**src/rtl/psram_port_arbiter_pkg.sv**
```systemverilog
// Shared constants for the PSRAM port arbiter: FSM encodings and defaults.
package psram_port_arbiter_pkg;

    localparam int ADDR_W_DEF  = 16;
    localparam int TIMEOUT_DEF = 128;

    localparam logic [1:0] ST_IDLE    = 2'd0;
    localparam logic [1:0] ST_ISSUE   = 2'd1;
    localparam logic [1:0] ST_WAIT    = 2'd2;
    localparam logic [1:0] ST_RELEASE = 2'd3;

endpackage

```
**src/rtl/psram_port_arbiter_if.sv**
```systemverilog
// Requester-side and burst-controller-side signals of the PSRAM port arbiter.
interface psram_port_arbiter_if
    import psram_port_arbiter_pkg::*;
#(
    parameter int ADDRESS_WIDTH = ADDR_W_DEF,
    parameter int NUM_PORTS     = 4,
    parameter int PORT_BITS     = 2
);
    logic [NUM_PORTS-1:0]               req_i;
    logic [NUM_PORTS-1:0]               we_i;
    logic [NUM_PORTS*ADDRESS_WIDTH-1:0] adr_i;
    logic [NUM_PORTS-1:0]               gnt_o;
    logic [NUM_PORTS-1:0]               done_o;
    logic [NUM_PORTS-1:0]               err_o;
    logic [PORT_BITS-1:0]               active_port_o;
    logic                               mem_start_o;
    logic                               mem_we_o;
    logic [ADDRESS_WIDTH-1:0]           mem_adr_o;
    logic                               mem_done_i;

    // Requesters plus burst controller, seen from outside the arbiter
    modport master (
        output req_i, we_i, adr_i, mem_done_i,
        input  gnt_o, done_o, err_o, active_port_o, mem_start_o, mem_we_o, mem_adr_o
    );

    // The arbiter itself
    modport slave (
        input  req_i, we_i, adr_i, mem_done_i,
        output gnt_o, done_o, err_o, active_port_o, mem_start_o, mem_we_o, mem_adr_o
    );
endinterface

```
**src/rtl/psram_rr_pick.sv**
```systemverilog
// Combinational round-robin picker: first requesting port after last, with wrap.
module psram_rr_pick #(
    parameter int NUM_PORTS = 4,
    parameter int PORT_BITS = 2
) (
    input  logic [NUM_PORTS-1:0] req_i,
    input  logic [PORT_BITS-1:0] last_i,
    output logic [PORT_BITS-1:0] win_o,
    output logic                 valid_o
);
    logic [PORT_BITS-1:0] idx;

    // Scan farthest-first so the nearest port after last_i overwrites the rest
    always_comb begin
        win_o   = '0;
        valid_o = 1'b0;
        idx     = '0;
        for (int i = NUM_PORTS; i >= 1; i--) begin
            idx = PORT_BITS'((int'(last_i) + i) % NUM_PORTS);
            if (req_i[idx]) begin
                win_o   = idx;
                valid_o = 1'b1;
            end
        end
    end
endmodule

```
**src/rtl/psram_port_arbiter.sv**
```systemverilog
// Round-robin arbiter sharing one PSRAM burst controller between requesters.
// One burst at a time: grant, one-cycle start, wait for done or watchdog,
// then a release cycle so the controller idles before the next start.
module psram_port_arbiter
    import psram_port_arbiter_pkg::*;
#(
    parameter int ADDRESS_WIDTH  = ADDR_W_DEF,
    parameter int NUM_PORTS      = 4,
    parameter int PORT_BITS      = 2,
    parameter int TIMEOUT_CYCLES = TIMEOUT_DEF
) (
    input  logic                 clk_i,
    input  logic                 rst_i,
    psram_port_arbiter_if.slave  bus
);
    localparam int TW = $clog2(TIMEOUT_CYCLES + 1);

    logic [1:0]               state_q, state_d;
    logic [NUM_PORTS-1:0]     gnt_q, gnt_d;
    logic [PORT_BITS-1:0]     port_q, port_d;
    logic [PORT_BITS-1:0]     last_q, last_d;
    logic                     we_q, we_d;
    logic [ADDRESS_WIDTH-1:0] adr_q, adr_d;
    logic [TW-1:0]            tmr_q, tmr_d;
    logic [PORT_BITS-1:0]     pick;
    logic                     pick_vld;
    logic                     in_wait;
    logic                     timeout;

    psram_rr_pick #(.NUM_PORTS(NUM_PORTS), .PORT_BITS(PORT_BITS)) u_pick (
        .req_i   (bus.req_i),
        .last_i  (last_q),
        .win_o   (pick),
        .valid_o (pick_vld)
    );

    assign in_wait = (state_q == ST_WAIT);
    assign timeout = (tmr_q == TW'(TIMEOUT_CYCLES - 1));

    // Next-state logic; address/write flag are latched only at grant
    always_comb begin
        state_d = state_q;
        gnt_d   = gnt_q;
        port_d  = port_q;
        last_d  = last_q;
        we_d    = we_q;
        adr_d   = adr_q;
        tmr_d   = tmr_q;
        case (state_q)
            ST_IDLE: begin
                if (pick_vld) begin
                    port_d  = pick;
                    adr_d   = bus.adr_i[pick*ADDRESS_WIDTH +: ADDRESS_WIDTH];
                    we_d    = bus.we_i[pick];
                    gnt_d   = NUM_PORTS'(1) << pick;
                    state_d = ST_ISSUE;
                end
            end
            ST_ISSUE: begin
                tmr_d   = '0;
                state_d = ST_WAIT;
            end
            ST_WAIT: begin
                tmr_d = tmr_q + 1'b1;
                if (bus.mem_done_i || timeout) begin
                    gnt_d   = '0;
                    state_d = ST_RELEASE;
                end
            end
            default: begin
                last_d  = port_q;
                state_d = ST_IDLE;
            end
        endcase
    end

    // State registers with synchronous reset; port 0 wins first after reset
    always_ff @(posedge clk_i) begin
        if (rst_i) begin
            state_q <= ST_IDLE;
            gnt_q   <= '0;
            port_q  <= '0;
            last_q  <= PORT_BITS'(NUM_PORTS - 1);
            we_q    <= 1'b0;
            adr_q   <= '0;
            tmr_q   <= '0;
        end else begin
            state_q <= state_d;
            gnt_q   <= gnt_d;
            port_q  <= port_d;
            last_q  <= last_d;
            we_q    <= we_d;
            adr_q   <= adr_d;
            tmr_q   <= tmr_d;
        end
    end

    // Done beats a coincident timeout; both pulses only exist in WAIT
    assign bus.done_o        = (in_wait && bus.mem_done_i) ? gnt_q : '0;
    assign bus.err_o         = (in_wait && !bus.mem_done_i && timeout) ? gnt_q : '0;
    assign bus.gnt_o         = gnt_q;
    assign bus.active_port_o = port_q;
    assign bus.mem_start_o   = (state_q == ST_ISSUE);
    assign bus.mem_we_o      = we_q;
    assign bus.mem_adr_o     = adr_q;
endmodule

```
**src/flat_wrapper.sv**
```systemverilog
// flat-port wrapper written by rule: the top's interface ports become plain ports
module psram_port_arbiter_flat import psram_port_arbiter_pkg::*;
#(
    parameter int ADDRESS_WIDTH  = ADDR_W_DEF,
    parameter int NUM_PORTS      = 4,
    parameter int PORT_BITS      = 2,
    parameter int TIMEOUT_CYCLES = TIMEOUT_DEF
)
  (clk_i, rst_i, bus_req_i, bus_we_i, bus_adr_i, bus_mem_done_i, bus_gnt_o, bus_done_o, bus_err_o, bus_active_port_o, bus_mem_start_o, bus_mem_we_o, bus_mem_adr_o);
  psram_port_arbiter_if #(.ADDRESS_WIDTH(ADDRESS_WIDTH), .NUM_PORTS(NUM_PORTS), .PORT_BITS(PORT_BITS)) bus_i ();
  input  logic clk_i;
  input  logic rst_i;
  input wire logic [$bits(bus_i.req_i)-1:0] bus_req_i;
  input wire logic [$bits(bus_i.we_i)-1:0] bus_we_i;
  input wire logic [$bits(bus_i.adr_i)-1:0] bus_adr_i;
  input wire logic [$bits(bus_i.mem_done_i)-1:0] bus_mem_done_i;
  output wire logic [$bits(bus_i.gnt_o)-1:0] bus_gnt_o;
  output wire logic [$bits(bus_i.done_o)-1:0] bus_done_o;
  output wire logic [$bits(bus_i.err_o)-1:0] bus_err_o;
  output wire logic [$bits(bus_i.active_port_o)-1:0] bus_active_port_o;
  output wire logic [$bits(bus_i.mem_start_o)-1:0] bus_mem_start_o;
  output wire logic [$bits(bus_i.mem_we_o)-1:0] bus_mem_we_o;
  output wire logic [$bits(bus_i.mem_adr_o)-1:0] bus_mem_adr_o;
  assign bus_i.req_i = bus_req_i;
  assign bus_i.we_i = bus_we_i;
  assign bus_i.adr_i = bus_adr_i;
  assign bus_i.mem_done_i = bus_mem_done_i;
  assign bus_gnt_o = bus_i.gnt_o;
  assign bus_done_o = bus_i.done_o;
  assign bus_err_o = bus_i.err_o;
  assign bus_active_port_o = bus_i.active_port_o;
  assign bus_mem_start_o = bus_i.mem_start_o;
  assign bus_mem_we_o = bus_i.mem_we_o;
  assign bus_mem_adr_o = bus_i.mem_adr_o;
  psram_port_arbiter #(.ADDRESS_WIDTH(ADDRESS_WIDTH), .NUM_PORTS(NUM_PORTS), .PORT_BITS(PORT_BITS), .TIMEOUT_CYCLES(TIMEOUT_CYCLES)) u_core (.clk_i(clk_i), .rst_i(rst_i), .bus(bus_i));
endmodule
```
**config.mk**
```make
export PLATFORM = asap7
export DESIGN_NAME = psram_port_arbiter_flat
export DESIGN_NICKNAME = d
export VERILOG_FILES = /design/src/rtl/psram_port_arbiter_pkg.sv /design/src/rtl/psram_port_arbiter_if.sv /design/src/rtl/psram_rr_pick.sv /design/src/rtl/psram_port_arbiter.sv /design/src/flat_wrapper.sv
export SDC_FILE = /design/constraint.sdc
export NUM_CORES = 1
export LEC_CHECK = 0
export ABC_CLOCK_PERIOD_IN_PS = 240
export BUFFER_PORTS_ARGS = -buffer_cell BUFx2_ASAP7_75t_R
export CORE_AREA = 1.2 1.2 10.7 9.1
export CORNER = BC
export DETAILED_ROUTE_END_ITERATION = 7
export DIE_AREA = 0 0 11.9 10.3
export GPL_ROUTABILITY_DRIVEN = 0
export PLACE_DENSITY = 0.81
export SYNTH_ARGS = -nofsm -noshare
export SYNTH_HDL_FRONTEND = slang
export SYNTH_SLANG_ARGS = --single-unit
```
**constraint.sdc**
```tcl
# times in ps, capacitances in fF
create_clock -name clk_i -period 240 [get_ports clk_i]
set_input_delay 24 -clock clk_i [delete_from_list [all_inputs] [get_ports clk_i]]
set_output_delay 24 -clock clk_i [all_outputs]
set_load 1 [all_outputs]
```
Word-level counts from Yosys, hierarchy flattened:

Index checks and enable logic that the tools add are counted.
W data, S select, Z words.

* flip-flop bits (word level): 35
* input bits: 75
* output and inout port bits: 32
* logic and storage cells: 63

* $add $sub $neg: 5
* magnitude comparators: 5
* equal/unequal tests: 5
* shift-type cells: 2
* mux-type cells: 27
* reductions and logical operators: 12

Operators by type and width (count)
* $shiftx A64 B7 Y16: 1
* $mux W4: 4
* $pmux W8 S2: 1
* $lt A2 B3 Y1 const B: 5
* $mux W2: 6
* $bmux W1 S2: 5
* $mux W1: 9
* $add A8 B1 Y8 const B: 1
* $eq A8 B7 Y1 const B: 1
* $pmux W4 S2: 1
* $pmux W2 S3: 1
* $add A2 B1 Y2 const B: 2
* $add A2 B2 Y2 const B: 2
* $reduce_and A2 Y1: 2
* $reduce_bool A2 Y1: 2
* $shl A1 B2 Y4 const A: 1
* $logic_and A1 B1 Y1: 3
* $reduce_and A3 Y1: 1
* $reduce_or A3 Y1: 1
* $eq A2 B1 Y1 const B: 1
* $eq A2 B2 Y1 const B: 1
* $logic_not A2 Y1: 1
* $ne A2 B1 Y1 const B: 1
* $ne A2 B2 Y1 const B: 1
* 2 further kinds: 2

Logic depth before layout (Yosys ltp):

* depth after elaboration: 10
* mapped depth: 9
* gate-level depth less buffers: 6

By module:

A second synthesis with hierarchy kept.

* cells, all modules: 329
* area total of the unflattened synthesis: 35.386 µm²

By module, submodules not included
* psram_port_arbiter: times used 1, cells each 313, area each 34.073 µm², sequential area each 10.206 µm²
* psram_rr_pick: times used 1, cells each 16, area each 1.312 µm², sequential area each 0.000 µm²

Worst setup path after synthesis:

OpenSTA, ideal clock, no wires.

* path kind: flip-flop to flip-flop
* start: register u_core.last_q[0]
* end: register u_core.adr_q[10], in the netlist u_core.bus.mem_adr_o[10]
* setup time: 15.0 ps
* arrival: 181.3 ps
* data required time: 225.0 ps
* path slack: 43.7 ps
* cell stages (with the launch flop): 9
* buffers on the path: 2
* period minus slack after synthesis: 196.3 ps
* cell sequence: DFFHQNx1 -> BUFx6f -> NAND2x1 -> AO32x2 -> NOR3x2 -> AND3x2 -> BUFx6f -> AO221x1 -> OA21x2

* longest elaborated chain between the ends: 8
* elaborated cells on any way between the ends: 22
* classes of those cells: add/sub: 4; shift: 1; mux: 16; reduce/logical: 1

Ends and longest elaborated chain
* start, declared: RTL line psram_port_arbiter.sv:21 `logic [PORT_BITS-1:0] last_q, last_d;`
* start signal, assigned: RTL line psram_port_arbiter.sv:83 `last_q <= PORT_BITS'(NUM_PORTS - 1);`
* start signal, assigned: RTL line psram_port_arbiter.sv:91 `last_q <= last_d;`
* $add A2 B1 Y2: RTL line psram_rr_pick.sv:19 `idx = PORT_BITS'((int'(last_i) + i) % NUM_PORTS);`
* $bmux W1 S2: RTL line psram_rr_pick.sv:20 `if (req_i[idx]) begin`
* $mux W1 (not written as such): RTL line psram_rr_pick.sv:20
* $mux W2 or $mux W1 (tied branches) (4 in a row): RTL line psram_rr_pick.sv:20
* $shiftx A64 B7 Y16 or $reduce_and A2 Y1 (tied branches)
* end signal, assigned: RTL line psram_port_arbiter.sv:93 `adr_q <= adr_d;`
* end, declared: RTL line psram_port_arbiter.sv:23 `logic [ADDRESS_WIDTH-1:0] adr_q, adr_d;`

Parallel ways exist; a longest one is shown, timed or not. The select of a mux whose other input is x is not followed.
A chain may end at the register's enable or synchronous reset.

Worst setup path after layout:

* start: register u_core.state_q[1]
* end: output port bus_err_o[1]

* longest elaborated chain between the ends: 4

Ends and longest elaborated chain
* start, declared: RTL line psram_port_arbiter.sv:18 `logic [1:0] state_q, state_d;`
* start signal, assigned: RTL line psram_port_arbiter.sv:88 `state_q <= state_d;`
* $eq A2 B2 Y1: RTL line psram_port_arbiter.sv:37 `assign in_wait = (state_q == ST_WAIT);`
* $logic_and A1 B1 Y1 (2 in a row): RTL line psram_port_arbiter.sv:100 `assign bus.err_o = (in_wait && !bus.mem_done_i && timeout) ? gnt_q : '0;`
* $mux W4: RTL line psram_port_arbiter.sv:100
* end, declared: RTL line flat_wrapper.sv:19 `output wire logic [$bits(bus_i.err_o)-1:0] bus_err_o;`

Every way passes these cells.

==> impl_metrics.json <==
{
  "outcome": "completed",
  "grt_max_degree": 27,
  "insertion_delay_ps": 40,
  "totalWireLength_um": 883,
  "slowest_delay_ps": 53,
  "p_leak_nw": 27.8,
  "synth.area.top_cells": "DFFHQNx1 28%, OA21x2 14%, AO221x1 6.9%",
  "postLayoutCellArea_sq_um": 44.5,
  "endpoint_kind": "output pin",
  "p_comb_share_pct": 37.7,
  "ys_types": 36,
  "pwr-share-clk_pct": 22.5,
  "postSynthAreaPerCell_sq_um": 0.119,
  "final.period_utilization_pct": 95.8,
  "start_kind": "flop",
  "r2r_setup_slack_ps": 20,
  "numCtsBuffers": 5,
  "die-area_sq_um": 123,
  "internal_power_w": 0.000463,
  "drc": 0,
  "criticalPathCategory": "reg2out",
  "portBuffers": 106,
  "cts_max_level": 2,
  "initial_utilization_pct": 50.3,
  "worstMarginPinSlew_ps": 84.2,
  "wl_per_cell_um": 1.92,
  "cts_tree": "built",
  "rsz0062_at_grt": "false",
  "hp-class": "in2reg",
  "drt_iter0_markers": 112,
  "p_seq_share_pct": 39.8,
  "final_common_cell": "BUFx2",
  "io_pins": 107,
  "n_antenna_cell": 0,
  "grt_pass1_vias": 3022,
  "crit_fanout": 6,
  "switching_share_pct": 30.8,
  "power_density_mw_per_mm2": 15000,
  "clkSlewWorstSetupHoldPaths_ps": 27,
  "critPathTopFamily": "simple AND/OR/NAND/NOR gates",
  "grt_use_m3_pct": 15.6,
  "grt_overflow": 0,
  "postRouteAntennaNets": 0,
  "netlist_area_sq_um": 35.9,
  "critPathRequiredTime_ps": 216,
  "ys_seq_area_share_pct": 28.4,
  "die_w_um": 11.9,
  "clock-root-buffer": "BUFx2",
  "slew_headroom_pct": 73.7,
  "tns_ps": 0,
  "dr_total_vias": 3171,
  "irDropWorstVdd_uv": 3520,
  "drive_above_1_share_pct": 55.3,
  "syn_inst": 303,
  "final_cell_mix": "111 x BUFx2, 51 x OA21x2, 36 x INVx1, 34 x DFFHQNx1, 24 x AO21x1",
  "std_cell_rows": 28,
  "syn-num-nets": 378,
  "cts_hold_buf": 0,
  "ys_async_sr_fraction_pct": 0,
  "fmax_mhz": 4350,
  "final_max_slew_viol_count": 0,
  "finalSetupViolations": 0,
  "fin_nets": 479,
  "clockBufferDepth": 2,
  "viasPerCell": 6.88,
  "grt_util_m4_pct": 3.22,
  "die_h_um": 10.3,
  "cp_cell_sequence": "OR2x2, OR4x1, OR3x2, NOR2x1, BUFx2",
  "arrival_ps": 206,
  "area_growth_pct": 23.9,
  "ys_warn_count": 1,
  "synth_ff_type": "DFFHQNx1",
  "grt_first_pass_wirelength_mm": 1.41,
  "top_usage_layer": "M2",
  "post-synth-top-area-cell": "DFFHQNx1",
  "track_usage_pct": 8.77,
  "hold_viol_final": 0,
  "finalCriticalPeriod_ps": 230,
  "dpl.hpwl_um": 679,
  "placed_area_sq_um": 43.5,
  "core_sq_um": 71.4,
  "grtUsagem2_pct": 18.7,
  "clock_sinks": 35,
  "synth_top_area_share_pct": 28.4,
  "fin_skew_ps": 3.35,
  "maxCapViolCount": 0,
  "drt-pass1-iter-count": 4,
  "switchingPower_w": 0.000206,
  "cp_num_buf_inv": 1,
  "cpMaxStageDelayCell": "DFFHQNx2",
  "yosys_register_bits": 35
}
==> routing by layer <==
layer  wire length, um  up-vias
M7                   0        -
M6                   0        0
M5                  87        0
M4                 117       78
M3                 375      242
M2                 301     1594
M1                   -     1257
==> cell families after synthesis <==
group	after synthesis	share of synthesized area [%]
xor gates and xnor gates	1	0.446
AOI/OAI and AO/OA	105	31.8
buffers and inverters	62	12.4
and+or+nand+nor	100	26.9
DFF	35	28.4
==> path summary, 6_finish.rpt <==
kind                                                startpoint                              endpoint  depth (start not counted)
worst max-delay path            u_core.state_q[1]$_SDFFE_PP0P_                          bus_err_o[1]                          5
worst min register to register    u_core.tmr_q[7]$_SDFFE_PP0P_          u_core.tmr_q[7]$_SDFFE_PP0P_                          2
worst max register to register   u_core.last_q[1]$_SDFFE_PP1N_  u_core.bus.mem_adr_o[1]$_SDFFE_PP0P_                          6
worst min-delay path                                     rst_i          u_core.tmr_q[7]$_SDFFE_PP0P_                          2
==> final cells by class <==
class                   instances  area, sq um
clock buffers                   7        0.714
clock inverters                 1       0.0729
fillers                       407         26.9
inverters                      39         1.79
multi-input cells             206         21.3
flip-flops and latches         35         10.2
well taps                      56         1.63
repair buffers                117         8.81
==> through the flow <==
step | hold slack (ps) | instances | power (W) | worst slack, ps | util [%]
2_1_floorplan | 42.3 | 303 | 0.000470 | 43.7 | -
3_3_place_gp | 45.2 | 451 | 0.000524 | 23.7 | 60.9
3_5_place_dp | 45.5 | 451 | 0.000525 | 21.2 | 60.9
4_1_cts | 0.683 | 459 | 0.000669 | 0.647 | 62.1
5_1_grt | 1.30 | 461 | 0.000690 | 2.30 | 62.3
6_report | 0.900 | 461 | 0.000669 | 10.1 | 62.3
==> power by group through the flow <==
stage / Combinational [W] / Sequential, W / Clock [W]
2_1_floorplan: 0.000199 / 0.000271 / 0
3_3_place_gp: 0.000249 / 0.000275 / 0
3_5_place_dp: 0.000251 / 0.000275 / 0
4_1_cts: 0.000252 / 0.000266 / 0.000151
5_1_grt: 0.000264 / 0.000268 / 0.000158
6_report: 0.000252 / 0.000266 / 0.000150
==> synthesized netlist by cell type (2+ instances only) <==
| master | n |
|---|---|
| BUFx2 | 9 |
| AO21x1 | 24 |
| AND4x1 | 11 |
| DFFHQNx1 | 35 |
| BUFx3 | 3 |
| OA211x2 | 3 |
| NOR2x1 | 21 |
| INVx1 | 36 |
| OAI21x1 | 2 |
| AO221x1 | 17 |
| AND3x2 | 2 |
| OA21x2 | 51 |
| BUFx12f | 2 |
| NAND2x1 | 9 |
| AND3x1 | 4 |
| AND2x4 | 3 |
| OR2x2 | 2 |
| BUFx6f | 6 |
| OR4x1 | 3 |
| AND2x2 | 22 |
| AND4x2 | 6 |
| AOI21x1 | 3 |
| BUFx4f | 3 |
| OR3x1 | 14 |
==> state kept, by name, indices dropped and copies added, names as in the netlist <==
| name | cells |
|---|---|
| u_core.bus.active_port_o | 2 |
| u_core.bus.gnt_o | 4 |
| u_core.bus.mem_adr_o | 16 |
| u_core.bus.mem_we_o | 1 |
| u_core.last_q | 2 |
| u_core.state_q | 2 |
| u_core.tmr_q | 8 |
==> timing repair <==
item,in CTS,in global routing
setup buffers,0,2
gates resized for setup,1,1
hold endpoints to repair,0,0
setup endpoints to repair,3,4
pin swaps,0,2
Note: power is estimated with default switching activity, not from simulation.
